===== src/rtl/fir_pkg.sv =====
// fir_pkg: shared FIR sequencer state encoding and default datapath sizing
// used by the sequencer, MAC unit and sample/coefficient memories.
package fir_pkg;

   localparam int unsigned FIR_N_TAPS  = 32;
   localparam int unsigned FIR_ADDR_W  = 5;
   localparam int unsigned FIR_DATA_W  = 16;
   localparam int unsigned FIR_MAC_LAT = 2;
   localparam int unsigned OVR_CNT_W   = 8;
   localparam int unsigned LAT_W       = 3;

   typedef enum logic [2:0] {
      IDLE  = 3'd0,
      WRITE = 3'd1,
      MAC   = 3'd2,
      DRAIN = 3'd3,
      DONE  = 3'd4
   } fir_state_t;

endpackage


===== src/rtl/fir_tick_sync.sv =====
// fir_tick_sync: brings the 48 kHz sample-clock level into the clk domain
// and emits a one-cycle tick on each rising edge, 3 clk after the edge.
module fir_tick_sync (
   input  logic clk,
   input  logic reset,
   input  logic clk_muestreo,
   output logic tick
);

   logic [1:0] sync_q;
   logic       hist_q;

   // Two-flop synchroniser plus edge history; preset high so a level that is
   // already high when reset releases is not seen as an edge.
   always_ff @(posedge clk or negedge reset) begin
      if (!reset) begin
         sync_q <= 2'b11;
         hist_q <= 1'b1;
      end else begin
         sync_q <= {sync_q[0], clk_muestreo};
         hist_q <= sync_q[1];
      end
   end

   // Registered rising-edge strobe
   always_ff @(posedge clk or negedge reset) begin
      if (!reset) begin
         tick <= 1'b0;
      end else begin
         tick <= sync_q[1] & ~hist_q;
      end
   end

endmodule


===== src/rtl/fir_secuenciador.sv =====
// fir_secuenciador: control sequencer for the FIR audio filter. On each sample
// tick it writes the new sample into the circular sample RAM, then walks the
// MAC through all taps, waits out the MAC pipeline and pulses out_valid.
// Optional build macro FIR_OVR_CNT_EN adds a saturating dropped-tick counter
// on port ovr_cnt.
module fir_secuenciador
   import fir_pkg::*;
#(
   parameter int unsigned N_TAPS  = FIR_N_TAPS,
   parameter int unsigned ADDR_W  = FIR_ADDR_W,
   parameter int unsigned DATA_W  = FIR_DATA_W,
   parameter int unsigned MAC_LAT = FIR_MAC_LAT
) (
   input  logic              clk,
   input  logic              reset,
   input  logic              clk_muestreo,
   input  logic [DATA_W-1:0] din,
   input  logic              ovr_clr,
   output logic              smp_we,
   output logic [ADDR_W-1:0] smp_addr,
   output logic [DATA_W-1:0] smp_wdata,
   output logic [ADDR_W-1:0] coef_addr,
   output logic              mac_clr,
   output logic              mac_en,
   output logic              out_valid,
   output logic              busy,
   output logic              overrun
`ifdef FIR_OVR_CNT_EN
   ,
   output logic [OVR_CNT_W-1:0] ovr_cnt
`endif
);

   localparam int unsigned LAT_LAST = (MAC_LAT == 0) ? 0 : MAC_LAT - 1;
   localparam logic [ADDR_W-1:0] K_LAST = ADDR_W'(N_TAPS - 1);

   fir_state_t        state_q, state_nx;
   logic [ADDR_W-1:0] k_q, k_nx;
   logic [LAT_W-1:0]  lat_q, lat_nx;
   logic [ADDR_W-1:0] wr_ptr_q, wr_ptr_nx;

   logic              smp_we_nx;
   logic [ADDR_W-1:0] smp_addr_nx;
   logic [DATA_W-1:0] smp_wdata_nx;
   logic [ADDR_W-1:0] coef_addr_nx;
   logic              mac_clr_nx;
   logic              mac_en_nx;
   logic              out_valid_nx;

   logic              tick;
   logic              drop_c;

   fir_tick_sync u_tick_sync (
      .clk          (clk),
      .reset        (reset),
      .clk_muestreo (clk_muestreo),
      .tick         (tick)
   );

   // A tick that arrives outside IDLE is dropped and flagged
   assign drop_c = tick & (state_q != IDLE);

   // State, counters and registered outputs
   always_ff @(posedge clk or negedge reset) begin
      if (!reset) begin
         state_q   <= IDLE;
         k_q       <= '0;
         lat_q     <= '0;
         wr_ptr_q  <= '0;
         smp_we    <= 1'b0;
         smp_addr  <= '0;
         smp_wdata <= '0;
         coef_addr <= '0;
         mac_clr   <= 1'b0;
         mac_en    <= 1'b0;
         out_valid <= 1'b0;
         busy      <= 1'b0;
      end else begin
         state_q   <= state_nx;
         k_q       <= k_nx;
         lat_q     <= lat_nx;
         wr_ptr_q  <= wr_ptr_nx;
         smp_we    <= smp_we_nx;
         smp_addr  <= smp_addr_nx;
         smp_wdata <= smp_wdata_nx;
         coef_addr <= coef_addr_nx;
         mac_clr   <= mac_clr_nx;
         mac_en    <= mac_en_nx;
         out_valid <= out_valid_nx;
         busy      <= (state_nx != IDLE);
      end
   end

   // Next state plus the output values that belong to that next state
   always_comb begin
      state_nx     = state_q;
      k_nx         = k_q;
      lat_nx       = lat_q;
      wr_ptr_nx    = wr_ptr_q;
      smp_we_nx    = 1'b0;
      mac_en_nx    = 1'b0;
      mac_clr_nx   = 1'b0;
      out_valid_nx = 1'b0;
      smp_addr_nx  = smp_addr;
      coef_addr_nx = coef_addr;
      smp_wdata_nx = smp_wdata;

      case (state_q)
         IDLE: begin
            if (tick) begin
               state_nx     = WRITE;
               smp_we_nx    = 1'b1;
               smp_addr_nx  = wr_ptr_q;
               smp_wdata_nx = din;
            end
         end
         WRITE: begin
            state_nx     = MAC;
            k_nx         = '0;
            mac_en_nx    = 1'b1;
            mac_clr_nx   = 1'b1;
            coef_addr_nx = '0;
            smp_addr_nx  = wr_ptr_q;
         end
         MAC: begin
            if (k_q == K_LAST) begin
               lat_nx = '0;
               if (MAC_LAT == 0) begin
                  state_nx     = DONE;
                  out_valid_nx = 1'b1;
               end else begin
                  state_nx = DRAIN;
               end
            end else begin
               k_nx         = k_q + ADDR_W'(1);
               mac_en_nx    = 1'b1;
               coef_addr_nx = k_nx;
               smp_addr_nx  = wr_ptr_q - k_nx;
            end
         end
         DRAIN: begin
            if (lat_q == LAT_W'(LAT_LAST)) begin
               state_nx     = DONE;
               out_valid_nx = 1'b1;
            end else begin
               lat_nx = lat_q + LAT_W'(1);
            end
         end
         DONE: begin
            state_nx  = IDLE;
            wr_ptr_nx = wr_ptr_q + ADDR_W'(1);
         end
         default: begin
            state_nx = IDLE;
         end
      endcase
   end

   // Sticky overrun; a dropped tick beats a simultaneous clear
   always_ff @(posedge clk or negedge reset) begin
      if (!reset) begin
         overrun <= 1'b0;
      end else if (drop_c) begin
         overrun <= 1'b1;
      end else if (ovr_clr) begin
         overrun <= 1'b0;
      end
   end

`ifdef FIR_OVR_CNT_EN
   // Saturating dropped-tick counter; a drop during clear restarts it at 1
   always_ff @(posedge clk or negedge reset) begin
      if (!reset) begin
         ovr_cnt <= '0;
      end else if (drop_c) begin
         if (ovr_clr) begin
            ovr_cnt <= OVR_CNT_W'(1);
         end else if (ovr_cnt != '1) begin
            ovr_cnt <= ovr_cnt + OVR_CNT_W'(1);
         end
      end else if (ovr_clr) begin
         ovr_cnt <= '0;
      end
   end
`endif

endmodule


===== config.mk =====
export PLATFORM = ihp-sg13g2
export DESIGN_NAME = fir_secuenciador
export DESIGN_NICKNAME = d
export VERILOG_FILES = /design/src/rtl/fir_pkg.sv /design/src/rtl/fir_tick_sync.sv /design/src/rtl/fir_secuenciador.sv
export SDC_FILE = /design/constraint.sdc
export NUM_CORES = 1
export LEC_CHECK = 0
export BUFFER_PORTS_ARGS = -buffer_cell sg13g2_buf_4
export CAP_MARGIN = 0
export CORE_MARGIN = 22
export CORE_UTILIZATION = 40
export DETAILED_ROUTE_END_ITERATION = 10
export GPL_TIMING_DRIVEN = 0
export PLACE_DENSITY = 0.65
export SYNTH_ARGS = -nofsm -noshare
export SYNTH_HDL_FRONTEND = slang
export SYNTH_SLANG_ARGS = --single-unit

===== constraint.sdc =====
create_clock -name clk -period 1.1 [get_ports clk]
set_clock_uncertainty 0.15 [all_clocks]
set_input_delay 0.165 -clock clk [delete_from_list [all_inputs] [get_ports clk]]
set_output_delay 0.165 -clock clk [all_outputs]
set_load 0.01 [all_outputs]

; ---- After elaboration in Yosys (flattened, before gate mapping)
; Index checks and enable logic that the tools add are counted.
[classes]
addsub = 4
n_eq_ne = 10
mux = 21
bitwise = 3
reduce_logical = 11
[op_table]
columns = operator, count
row1 = $mux 3, 5
row2 = $mux 5, 3
row3 = $pmux 5 s3, 1
row4 = $pmux 3 s4, 1
row5 = $add 5x1->5 const B, 2
row6 = $pmux 5 s2, 1
row7 = $reduce_bool 3->1, 3
row8 = $mux 1, 8
row9 = $eq 3x1->1 const B, 2
row10 = $eq 3x2->1 const B, 2
row11 = $ne 2x2->1 const B, 3
row12 = $pmux 3 s2, 1
row13 = $reduce_and 3->1, 2
row14 = $reduce_bool 2->1, 3
row15 = $eq 5x5->1 const B, 1
row16 = $sub 5x5->5, 1
row17 = $reduce_and 2->1, 2
row18 = $add 3x1->3 const B, 1
row19 = $eq 3x3->1 const B, 1
row20 = $logic_not 3->1, 1
row21 = $and 1x1->1, 2
row22 = $ne 2x1->1 const B, 1
row23 = $pmux 1 s2, 1
row24 = $not 1->1, 1
[word_totals]
ff_bits = 47
inputBits = 20
output_inout_bits = 32
wordCells = 64

; ---- Logic depth before layout (Yosys ltp)
; Gate-level depths: netlist of the first run.
[depth]
ltp_word = 4
mapped_depth = 7
mapped_depth_nobuf = 6

; ---- Cells and area by module
; A second synthesis of the first run with hierarchy kept.
[unflattened]
hier_cells = 192
area_unflattened_um2 = 3824.8
[modules_own_cells]
columns = mod, instances, cells_per_inst, area_per_inst_um2, seq_area_each_um2
row1 = fir_secuenciador, 1, 186, 3610.7, 2057.5
row2 = fir_tick_sync, 1, 6, 214.1, 196.0

; ---- Least setup slack after synthesis of the first run
; No wires, ideal clock.
[synth_path]
path_type = register -> register
startpoint = register k_q[0]
endpoint = register smp_addr[4]
setup_ns = 0.132
arrival_time_ns = 1.004
t_required_ns = 0.818
setup_slack_ns = -0.186
stages_incl_launch_ff = 8
path_buffers = 1
synth_period_minus_slack_ns = 1.286
path_cell_list = dfrbpq_1 -> buf_16 -> and4_2 -> a21o_2 -> a21oi_2 -> and3_1 -> o21ai_1 -> nand4_1
[synth_via]
elab_chain_cells = 4
word_cells_on_any_way = 7
classes_between = add/sub (2) / eq/ne (2) / mux (2) / reduce/logical (1)
[synth_rtl]
columns = item, line
row1 = from (decl), fir_secuenciador.sv:38  ; logic [ADDR_W-1:0] k_q, k_nx;
row2 = from (signal assigned), fir_secuenciador.sv:80  ; k_q <= k_nx;
row3 = $add 5x1->5, fir_secuenciador.sv:135  ; k_nx = k_q + ADDR_W'(1);
row4 = $sub 5x5->5, fir_secuenciador.sv:138  ; smp_addr_nx = wr_ptr_q - k_nx;
row5 = $mux 5, fir_secuenciador.sv:126  ; if (k_q == K_LAST) begin
row6 = $pmux 5 s3, fir_secuenciador.sv:108  ; case (state_q)
row7 = to (signal assigned), fir_secuenciador.sv:84  ; smp_addr <= smp_addr_nx;
row8 = to (decl), fir_secuenciador.sv:20  ; output logic [ADDR_W-1:0] smp_addr,
; Parallel ways exist; a longest one is shown, timed or not. The select of a mux whose other input is x is not followed.
; A chain may end at the register's enable or synchronous reset.

; ---- Worst setup path in the final report of the first run
[layout_path]
startpoint = register k_q[1]
endpoint = register smp_addr[4]
; The elaborated chain is that of the path after synthesis.

==> results of run 1 <==
[power by group]
part / internal, mW / switching, mW
Clock: 0.357 / 0.377
Sequential: 3.08 / 0.228
Combinational: 1.79 / 1.18
[cells in the mapped netlist (3+ instances only)]
cell type,number
inv_1,9
mux2_1,16
nor2_1,15
nand4_1,5
nand2b_1,10
o21ai_1,12
xor2_1,3
a21oi_1,10
nand3_1,13
a21o_1,3
nand2_1,16
dfrbpq_1,46
nand3b_1,4
xnor2_1,8
nor3_1,5
buf_2,4
nor2b_1,4
[cell families (layout without fill, tap and decap cells)]
logic type / after synthesis / count (layout) / synth area share, %
XOR/XNOR: 11 / 11 / 4.05
buffers and inverters: 19 / 155 / 5.43
flip-flops: 46 / 46 / 57.2
multiplexers: 16 / 16 / 7.36
AND/OR/NAND/NOR: 81 / 81 / 18.5
AO/OA/AOI/OAI: 29 / 29 / 7.50
[worst max-delay path by stage]
| stage | startpoint | to | slack (ps) | depth (start not counted) |
|---|---|---|---|---|
| after floorplan | k_q[0] | smp_addr[4] | -110 | 7 |
| after detailed placement | k_q[1] | smp_addr[3] | -490 | 9 |
| after global placement | out_valid | lat_q[1] | -280 | 5 |
| after CTS | k_q[1] | smp_addr[3] | -200 | 8 |
| after global routing | k_q[1] | smp_addr[4] | -270 | 8 |
| final | k_q[1] | smp_addr[4] | -230 | 8 |
[metal layers]
layer | vias to the layer above | wire length [um] | global-route usage (%) | part of all wire (%)
Metal1 | 1000 | - | - | -
Metal2 | 806 | 4570 | 14.6 | 57
Metal3 | 24 | 3250 | 8.26 | 41
Metal4 | 0 | 183 | 0.0937 | 2.3
Metal5 | - | 0 | 0 | 0
[through the flow]
stage	hold slack (ps)	total power [mW]	utilization (%)	cells
5_1_grt	48.7	7.39	61.5	338
6_report	45.1	7.01	61.5	338
2_1_floorplan	33.6	4.55	-	202
4_1_cts	46.9	7.02	60.5	340
3_3_place_gp	34.6	5.45	48.2	253
3_5_place_dp	34.5	5.54	49.4	269
[sequential cells by signal (all words and copies together) (netlist names), 2 cells and up]
| signal | count |
|---|---|
| smp_wdata | 16 |
| k_q | 5 |
| smp_addr | 5 |
| wr_ptr_q | 5 |
| lat_q | 3 |
| state_q | 2 |
| u_tick_sync.sync_q | 2 |
[worst max-delay path, stage by stage (launching register included)]
cell and delay (ps):
dfrbpq_2 210, buf_16 80, and4_2 90, a21o_2 150, a21oi_2 120, buf_8 110
nand4_1 100, a21o_1 140, nand4_1 40
[timing repair]
item | CTS | global route
setup buffers | 40 | 7
resized for setup | 54 | 22
hold endpoints to repair | 18 | 0
hold buffers | 18 | 0
endpoints found under the setup margin | 34 | 34
pin swaps | 14 | 12
[final cells by class]
cell class	count	area (um^2)	area share, %
sequential	46	2270	37.9
timing repair buffer	125	1820	30.4
multi-input combinational	137	1540	25.8
clock buffer	14	167	2.79
buffer	5	123	2.06
inverter	9	54.4	0.910
clock inverter	2	10.9	0.182
==> results by group, run 1 <==
Run status
  – Status: complete, but fails checks
  – Failing checks: negative setup slack

STA
  – Final hold vios: 0
  – Final period util: 121%
  – Final WS setup: -229 ps
  – Final setup viols: 30
  – Slew Viols, Final: 0
  – Max-fanout violation count: 0
  – Worst-Margin Slew: about 230 ps
  – Slew margin rel.: approximately nine tenths
  – RSZ-0062 raised after global routing: true
  – Setup TNS: -2570 ps
  – Min Tclk post-route: about 1300 ps
  – F_max: roughly 750 MHz

Detailed routing
  – Routed Wire Length: between 7000 and 8000 um
  – Vias post-DR: between 1500 and 2000
  – Final antenna-violating net count: 0
  – Vias per cell: ~5.4
  – WL/cell: 23.7 um
  – First-pass DRT Iterations: 4
  – DRT iter0 DRCs: 100
  – DRC: 0

CTS
  – CTS Buf Count: 9
  – Clock Path Buffers: 2
  – CTS tree: built
  – Sink Count: 46
  – Clock Pin Slew Worst Setup and Hold Paths: around 50 ps
  – H-Tree Level Count: 3
  – CTS root buffer: buf_4
  – Clk Latency, worst-skew pair: between 200 and 250 ps

Synthesis
  – Top_reg_cell synth: dfrbpq_1
  – Syn. warnings: 1
  – Syn avg cell area: between 15 and 20 um^2
  – Synthesized netlist cell count: between 200 and 250
  – Register area share after synthesis: between 50% and 60%
  – Syn_nets: 222
  – Yosys cell types: 30
  – Yosys top cell area share: between 50% and 60%
  – Synth area leaders: dfrbpq_1 57%, mux2_1 7.4%, nand3_1 3.0%, nand2_1 2.9%, xnor2_1 2.9%
  – Area leader, netlist: dfrbpq_1
  – Yosys reg bits: 46
  – Post-Syn Area: ~3900 um^2

Setup path
  – Arrival time worst endpoint: roughly 1300 ps
  – Worst Path Required: 1060 ps
  – Worst-path fanout max: 6
  – CP endpoint kind: register
  – FF-to-FF Start: k_q[1]
  – R2r worst-path depth: 8
  – Critical R2R Capture: smp_addr[4]
  – Startpoint types: register
  – Reg2Reg Setup Slack: -230 ps
  – Critical path class: register to register

GRT
  – First-pass GRT wire length: between 10000 and 15000 um
  – GRT Total Usage: 5.54%
  – Initial antenna violation count: 0
  – Vias in the first global route: roughly 2000
  – GRT Residual Overflow: 0
  – Largest net degree at the start of global routing: 9

Floorplanning
  – Well Taps: 0
  – Die width: 143 um
  – Die Y: around 140 um
  – IO Count: 52
  – Die Area: a little over 20000 um^2
  – Initial core utilization: between 40% and 50%
  – Cell row count: 26
  – Core footprint: 9720 um^2

Placed design
  – DP Worst Slack: -488 ps
  – IO Port Bufs: between 50 and 60
  – Placed standard-cell area: 4800 um^2
  – Dpl hpwl: around 5300 um
  – RD Place Congestion: approximately 0.48

Hold path
  – Hold Crit Class: register to register
  – Sink of the worst hold path: u_tick_sync.sync_q[1]
  – Hold_sp: u_tick_sync.sync_q[0]
  – Hold Path Stages: 0

Power
  – Static Leak: 291 nW
  – Power per Cell Area: ~1200 nW/um^2
  – Worst VDD drop: 0.00730 V

Finish
  – Most common cell after layout, fill and taps aside: buf_4
  – Antenna diode count: 0
  – Final nets: around 350
  – Final Cell Area: between 5000 and 6000 um^2
  – Area grow syn2layout: 51.7%
  – Commonest non-fill, non-tap cells in the layout: 63 x buf_4, 39 x dfrbpq_1, 36 x buf_1, 18 x dlygate4sd3_1, 16 x mux2_1
  – Layout filler cell count: around 480
  – Ratio of cells with drive above 1 in the final layout: about a third

Flow run
  – Max cap viols: 0
Note: power is estimated with default switching activity, not from simulation.
==> run 2: changes to the inputs <==
--- a/config.mk
+++ b/config.mk
@@ -9,6 +9,7 @@
 export CAP_MARGIN = 0
 export CORE_MARGIN = 22
 export CORE_UTILIZATION = 40
+export CTS_BUF_LIST = sg13g2_buf_4 sg13g2_buf_8
 export DETAILED_ROUTE_END_ITERATION = 10
 export GPL_TIMING_DRIVEN = 0
 export PLACE_DENSITY = 0.65
==> run 2 against run 1 <==
The run still ends with negative setup slack unresolved. Sequential share of layout area rose by 0.82 points. Flip-flop and latch count unchanged. Power down 1.2%. Final cell count rose by 0.89%. Clock-buffer cell count decreased by 5. Hold slack better by 0.87 ps. Sequential power is essentially flat.
==> results by group, run 2 (synthesis gave the netlist of run 1 again) <==
STA
  – Setup TNS: -1470 ps (was -2570 ps)
  – Worst-Margin Slew: 232 ps (about the same)
  – Slew margin rel.: 90.7% (about the same)
  – RSZ-0062 raised after global routing: true (unchanged)
  – Final WS setup: -216 ps (was -229 ps)
  – Min Tclk post-route: 1320 ps (was 1330 ps)
  – F_max: 760 MHz (was 753 MHz)
  – Final period util: 120% (was 121%)
  – Max-fanout violation count: 0 (unchanged)
  – Final hold vios: 0 (unchanged)
  – Final setup viols: 18 (was 30)
  – Slew Viols, Final: 0 (unchanged)

CTS
  – Clk Latency, worst-skew pair: 230 ps (about the same)
  – Sink Count: 46 (unchanged)
  – H-Tree Level Count: 3 (unchanged)
  – CTS tree: built (unchanged)
  – Clock Pin Slew Worst Setup and Hold Paths: 50 ps (about the same)
  – CTS root buffer: buf_4 (unchanged)
  – CTS Buf Count: 9 (unchanged)
  – Clock Path Buffers: 2 (unchanged)

GRT
  – Metal2 Resource Use GR: 14.7% (was 14.6%)
  – Metal3 GRT Util: 8.31% (was 8.26%)
  – Vias in the first global route: 1946 (was 1961)
  – GRT Total Usage: 5.56% (was 5.54%)
  – First-pass GRT wire length: 12400 um (about the same)
  – Metal4 Track Usage GR: 0.0702% (was 0.0937%)
  – GR peak layer: Metal2 (unchanged)
  – Largest net degree at the start of global routing: 9 (unchanged)
  – GRT Residual Overflow: 0 (unchanged)
  – Initial antenna violation count: 0 (unchanged)

Detailed routing
  – DRC: 0 (unchanged)
  – First-pass DRT Iterations: 4 (unchanged)
  – Routed Wire Length: 8020 um (was 8000 um)
  – Vias post-DR: 1845 (was 1830)
  – Final antenna-violating net count: 0 (unchanged)
  – WL/cell: 23.5 um (was 23.7 um)
  – Vias per cell: 5.41 (about the same)
  – DRT iter0 DRCs: 108 (was 100)

Finish
  – Commonest non-fill, non-tap cells in the layout: 64 x buf_4, 39 x dfrbpq_1, 39 x buf_1, 18 x dlygate4sd3_1 (was 63 x buf_4, 39 x dfrbpq_1, 36 x buf_1, 18 x dlygate4sd3_1, 16 x mux2_1)
  – Most common cell after layout, fill and taps aside: buf_4 (unchanged)
  – Max FFs per register: 16 (unchanged)
  – Post-layout util: 60.2% (was 61.5%)
  – Antenna diode count: 0 (unchanged)
  – Largest reg by FF count: smp_wdata (unchanged)
  – Ratio of cells with drive above 1 in the final layout: 32.8% (was 34.9%)
  – Final Cell Area: 5850 um^2 (was 5980 um^2)
  – Final nets: 356 (was 353)
  – Area grow syn2layout: 48.5% (was 51.7%)

Floorplanning
  – Initial core utilization: 40.6% (unchanged)
  – IO Count: 52 (unchanged)
  – Cell row count: 26 (unchanged)
  – Die Y: 143 um (unchanged)
  – Well Taps: 0 (unchanged)
  – Die Area: 20500 um^2 (unchanged)
  – Core footprint: 9720 um^2 (unchanged)
  – Die width: 143 um (unchanged)

Setup path
  – CP endpoint kind: register (unchanged)
  – Worst Path Required: 1060 ps (about the same)
  – Startpoint types: register (unchanged)
  – Arrival time worst endpoint: 1280 ps (about the same)
  – Worst-path fanout max: 6 (unchanged)
  – Critical path class: register to register (unchanged)

Run status
  – Failing checks: negative setup slack (unchanged)
  – Status: complete, but fails checks (unchanged)

Placed design
  – RD Place Congestion: 0.484 (unchanged)
  – Dpl hpwl: 5340 um (unchanged)
  – IO Port Bufs: 51 (unchanged)
  – Placed standard-cell area: 4800 um^2 (unchanged)

Power
  – Worst VDD drop: 0.00712 V (was 0.00730 V)
  – Static Leak: 293 nW (was 291 nW)
  – Total Power: 6.93 mW (was 7.01 mW)
  – Power per Cell Area: 1180 nW/um^2 (was 1170 nW/um^2)

Flow run
  – Max cap viols: 0 (unchanged)

Hold path
  – Hold Crit Class: register to register (unchanged)
[run 2: cell count changes in the layout (fill, tap and decap cells not counted)]
cell / previous run / this run
buf_1: 36 / 39
buf_16: 8 / 4
buf_2: 12 / 9
buf_4: 63 / 64
buf_8: 7 / 8
inv_1: 10 / 16
inv_4: 1 / 0
[run 2: layer usage]
| metal | wire length [um] | vias to the layer above |
|---|---|---|
| Metal1 | - | 1005 |
| Metal2 | 4650 | 814 |
| Metal3 | 3250 | 26 |
| Metal4 | 120 | 0 |
| Metal5 | 0 | - |
[run 2: metrics by stage]
| stage | hold WS, ps | cells | setup WS [ps] |
|---|---|---|---|
| after global routing | 49.1 | 341 | -271 |
| after global placement | 34.6 | 253 | -278 |
| final | 46.0 | 341 | -216 |
| after floorplan | 33.6 | 202 | -114 |
| after detailed placement | 34.5 | 269 | -488 |
| after CTS | 47.1 | 338 | -202 |
[run 2: worst paths after layout]
check	from	end	slack [ps]	cells after the start
worst min-delay path	u_tick_sync.sync_q[0]	u_tick_sync.sync_q[1]	50	0
max in group asynchronous	reset	smp_wdata[13]	140	4
worst max register to register	k_q[1]	smp_addr[4]	-220	8
worst max-delay path	k_q[1]	smp_addr[4]	-220	8
min in group asynchronous	reset	smp_wdata[6]	110	2
worst min register to register	u_tick_sync.sync_q[0]	u_tick_sync.sync_q[1]	50	0
[run 2: timing repair]
item | 4_1_cts | 5_1_grt
setup endpoints to repair | 34 | 34
hold buffers | 18 | 0
setup buffers | 38 | 10
endpoints found under the hold margin | 18 | 0
pin swaps | 14 | 13
gates resized for setup | 50 | 12
[run 2: report_power, final]
group / switching, mW / internal, mW
clock: 0.384 / 0.320
combinational: 1.16 / 1.75
sequential: 0.232 / 3.08
total: 1.78 / 5.15
[run 2: final cells by class]
cell class / instances / area [um^2]
Buffer: 5 / 102
Timing Repair Buffer: 128 / 1730
Fill cell: 495 / 3860
Inverter: 9 / 49.0
Clock inverter: 7 / 38.1
Multi-Input combinational cell: 137 / 1540
Sequential cell: 46 / 2270
Clock buffer: 9 / 131
[run 2: worst max-delay path, cell delays in order (launching register included)]
cell and delay, ps:
dfrbpq_2 220, buf_16 80, and4_2 90, a21o_2 150, a21oi_2 120, buf_8 110
nand4_1 100, a21o_1 140, nand4_1 40
==> run 3: changes to the inputs <==
--- a/config.mk
+++ b/config.mk
@@ -9,7 +9,7 @@
 export CAP_MARGIN = 0
 export CORE_MARGIN = 22
 export CORE_UTILIZATION = 40
-export CTS_BUF_LIST = sg13g2_buf_4 sg13g2_buf_8
+export CTS_BUF_LIST = sg13g2_buf_8
 export DETAILED_ROUTE_END_ITERATION = 10
 export GPL_TIMING_DRIVEN = 0
 export PLACE_DENSITY = 0.65
==> run 3 against run 2 <==
The run still ends with negative setup slack unresolved. Flip-flop and latch count did not move. Sequential share of layout area rose by 1.6 points. Via count fell by 5.7%. First-iteration DRC count fell by 13%. Combinational power fell by 2%. Largest cell class unchanged.
==> results by group, run 3 (synthesis gave the netlist of run 1 again) <==
GRT
  – Initial antenna violation count: 0 (unchanged)
  – GRT Residual Overflow: 0 (unchanged)
  – Largest net degree at the start of global routing: 9 (unchanged)
  – Vias in the first global route: 1850 (was 1946)
  – GRT Total Usage: 5.28% (was 5.56%)
  – First-pass GRT wire length: 11800 um (was 12400 um)

Flow run
  – Max cap viols: 0 (unchanged)

Finish
  – Ratio of cells with drive above 1 in the final layout: 34.8% (was 32.8%)
  – Antenna diode count: 0 (unchanged)
  – Area grow syn2layout: 42.7% (was 48.5%)
  – Largest reg by FF count: smp_wdata (unchanged)
  – Post-layout util: 57.9% (was 60.2%)
  – Most common cell after layout, fill and taps aside: buf_4 (unchanged)
  – Max FFs per register: 16 (unchanged)
  – Final nets: 331 (was 356)
  – Commonest non-fill, non-tap cells in the layout: 56 x buf_4, 39 x dfrbpq_1, 32 x buf_1, 19 x buf_8, 16 x mux2_1 (was 64 x buf_4, 39 x dfrbpq_1, 39 x buf_1, 18 x dlygate4sd3_1)

Run status
  – Failing checks: negative setup slack (unchanged)
  – Status: complete, but fails checks (unchanged)

STA
  – Setup TNS: -1700 ps (was -1470 ps)
  – Worst-Margin Slew: 228 ps (was 232 ps)
  – Slew margin rel.: 90.9% (was 90.7%)
  – Final WS setup: -191 ps (was -216 ps)
  – Final setup viols: 21 (was 18)
  – WHS: 34.5 ps (was 46.0 ps)
  – Min Tclk post-route: 1290 ps (was 1320 ps)
  – RSZ-0062 raised after global routing: true (unchanged)
  – Slew Viols, Final: 0 (unchanged)
  – Max-fanout violation count: 0 (unchanged)
  – Final hold vios: 0 (unchanged)
  – F_max: 775 MHz (was 760 MHz)
  – Final period util: 117% (was 120%)

Setup path
  – R2r worst-path depth: 9 (was 8)
  – Arrival time worst endpoint: 1190 ps (was 1280 ps)
  – Critical path class: register to register (unchanged)
  – Max incr delay on CP: 210 ps (was 220 ps)
  – CP endpoint kind: register (unchanged)
  – Startpoint types: register (unchanged)
  – Worst path top cell family by delay: buffers and inverters (was compound AO/OA/AOI/OAI gates)
  – Reg2Reg Setup Slack: -190 ps (was -220 ps)
  – Crit-path cells: buf_16 > and4_2 > a21o_2 > a21oi_2 > buf_4 > buf_8 > buf_16 > nand3_1 > nand3_1 (was buf_16 > and4_2 > a21o_2 > a21oi_2 > buf_8 > nand4_1 > a21o_1 > nand4_1)
  – Slowest CP cell: dfrbpq_2 (unchanged)
  – Worst-path fanout max: 8 (was 6)
  – Worst Path Required: 1000 ps (was 1060 ps)
  – CP startpoint: k_q[1] (unchanged)
  – WP buf/inv: 4 (was 2)
  – FF-to-FF Start: k_q[1] (unchanged)
  – Critical R2R Capture: smp_addr[3] (was smp_addr[4])

Hold path
  – Sink of the worst hold path: smp_wdata[14] (was u_tick_sync.sync_q[1])
  – Hold Path Stages: 2 (was 0)
  – Hold Crit Class: input port to register (was register to register)
  – Hold_sp: din[14] (was u_tick_sync.sync_q[0])

Placed design
  – RD Place Congestion: 0.484 (unchanged)
  – IO Port Bufs: 51 (unchanged)
  – Dpl hpwl: 5340 um (unchanged)

CTS
  – CTS root buffer: buf_8 (was buf_4)
  – CTS tree: built (unchanged)
  – Clk Latency, worst-skew pair: 170 ps (was 230 ps)
  – Clock Pin Slew Worst Setup and Hold Paths: 30 ps (was 50 ps)
  – CTS Buf Count: 9 (unchanged)
  – H-Tree Level Count: 3 (unchanged)
  – Sink Count: 46 (unchanged)
  – Clock Path Buffers: 2 (unchanged)

Detailed routing
  – Vias per cell: 5.50 (was 5.41)
  – Vias post-DR: 1739 (was 1845)
  – Routed Wire Length: 7520 um (was 8020 um)
  – WL/cell: 23.8 um (was 23.5 um)
  – DRT iter0 DRCs: 94 (was 108)
  – Final antenna-violating net count: 0 (unchanged)
  – DRC: 0 (unchanged)
  – First-pass DRT Iterations: 4 (unchanged)

Floorplanning
  – Cell row count: 26 (unchanged)
  – Well Taps: 0 (unchanged)
  – Die width: 143 um (unchanged)
  – Die Area: 20500 um^2 (unchanged)
  – Core footprint: 9720 um^2 (unchanged)
  – Die Y: 143 um (unchanged)
  – IO Count: 52 (unchanged)
  – Initial core utilization: 40.6% (unchanged)

Power
  – Worst VDD drop: 0.0105 V (was 0.00712 V)
  – Static Leak: 305 nW (was 293 nW)
  – Power per Cell Area: 1280 nW/um^2 (was 1180 nW/um^2)
  – Total Power: 7.21 mW (was 6.93 mW)
[run 3: worst max-delay path by stage]
stage	to	slack, ps	cells past startpoint
6_report	smp_addr[3]	-190	9
5_1_grt	smp_addr[3]	-260	8
4_1_cts	smp_addr[3]	-200	8
3_5_place_dp	smp_addr[3]	-490	9
3_3_place_gp	lat_q[1]	-280	5
2_1_floorplan	smp_addr[4]	-110	7
[run 3: stage by stage]
step / instances / area (um^2) / setup WS, ps
2_1_floorplan: 202 / 3950 / -114
3_3_place_gp: 253 / 4690 / -278
3_5_place_dp: 269 / 4800 / -488
4_1_cts: 318 / 5560 / -195
5_1_grt: 316 / 5630 / -261
6_report: 316 / 5630 / -191
[run 3: area by class of cell]
cell class / instances / area [um^2]
Buffer: 5 / 102
Clock buffer: 9 / 212
Clock inverter: 7 / 38.1
Fill cell: 513 / 4090
Inverter: 9 / 50.8
Multi-Input combinational cell: 137 / 1530
Sequential cell: 46 / 2270
Timing Repair Buffer: 103 / 1420
[run 3: power breakdown]
group / switching (mW) / internal [mW]
registers: 0.231 / 3.09
clock network: 0.422 / 0.621
logic: 1.13 / 1.72
total: 1.78 / 5.43
[run 3: what timing repair did]
item,in CTS,in global routing
endpoints found under the hold margin,1,0
hold buffers,1,0
pin swaps,13,10
resized for setup,46,12
endpoints found under the setup margin,34,31
setup buffers,35,4
[run 3: metal layers]
metal	part of all wire, %	wire length [um]	vias up	GRT usage, %
Metal5	0	0	-	0
Metal4	1.2	90	0	0
Metal3	41	3120	22	7.78
Metal2	57	4310	761	14.1
Metal1	-	-	956	-
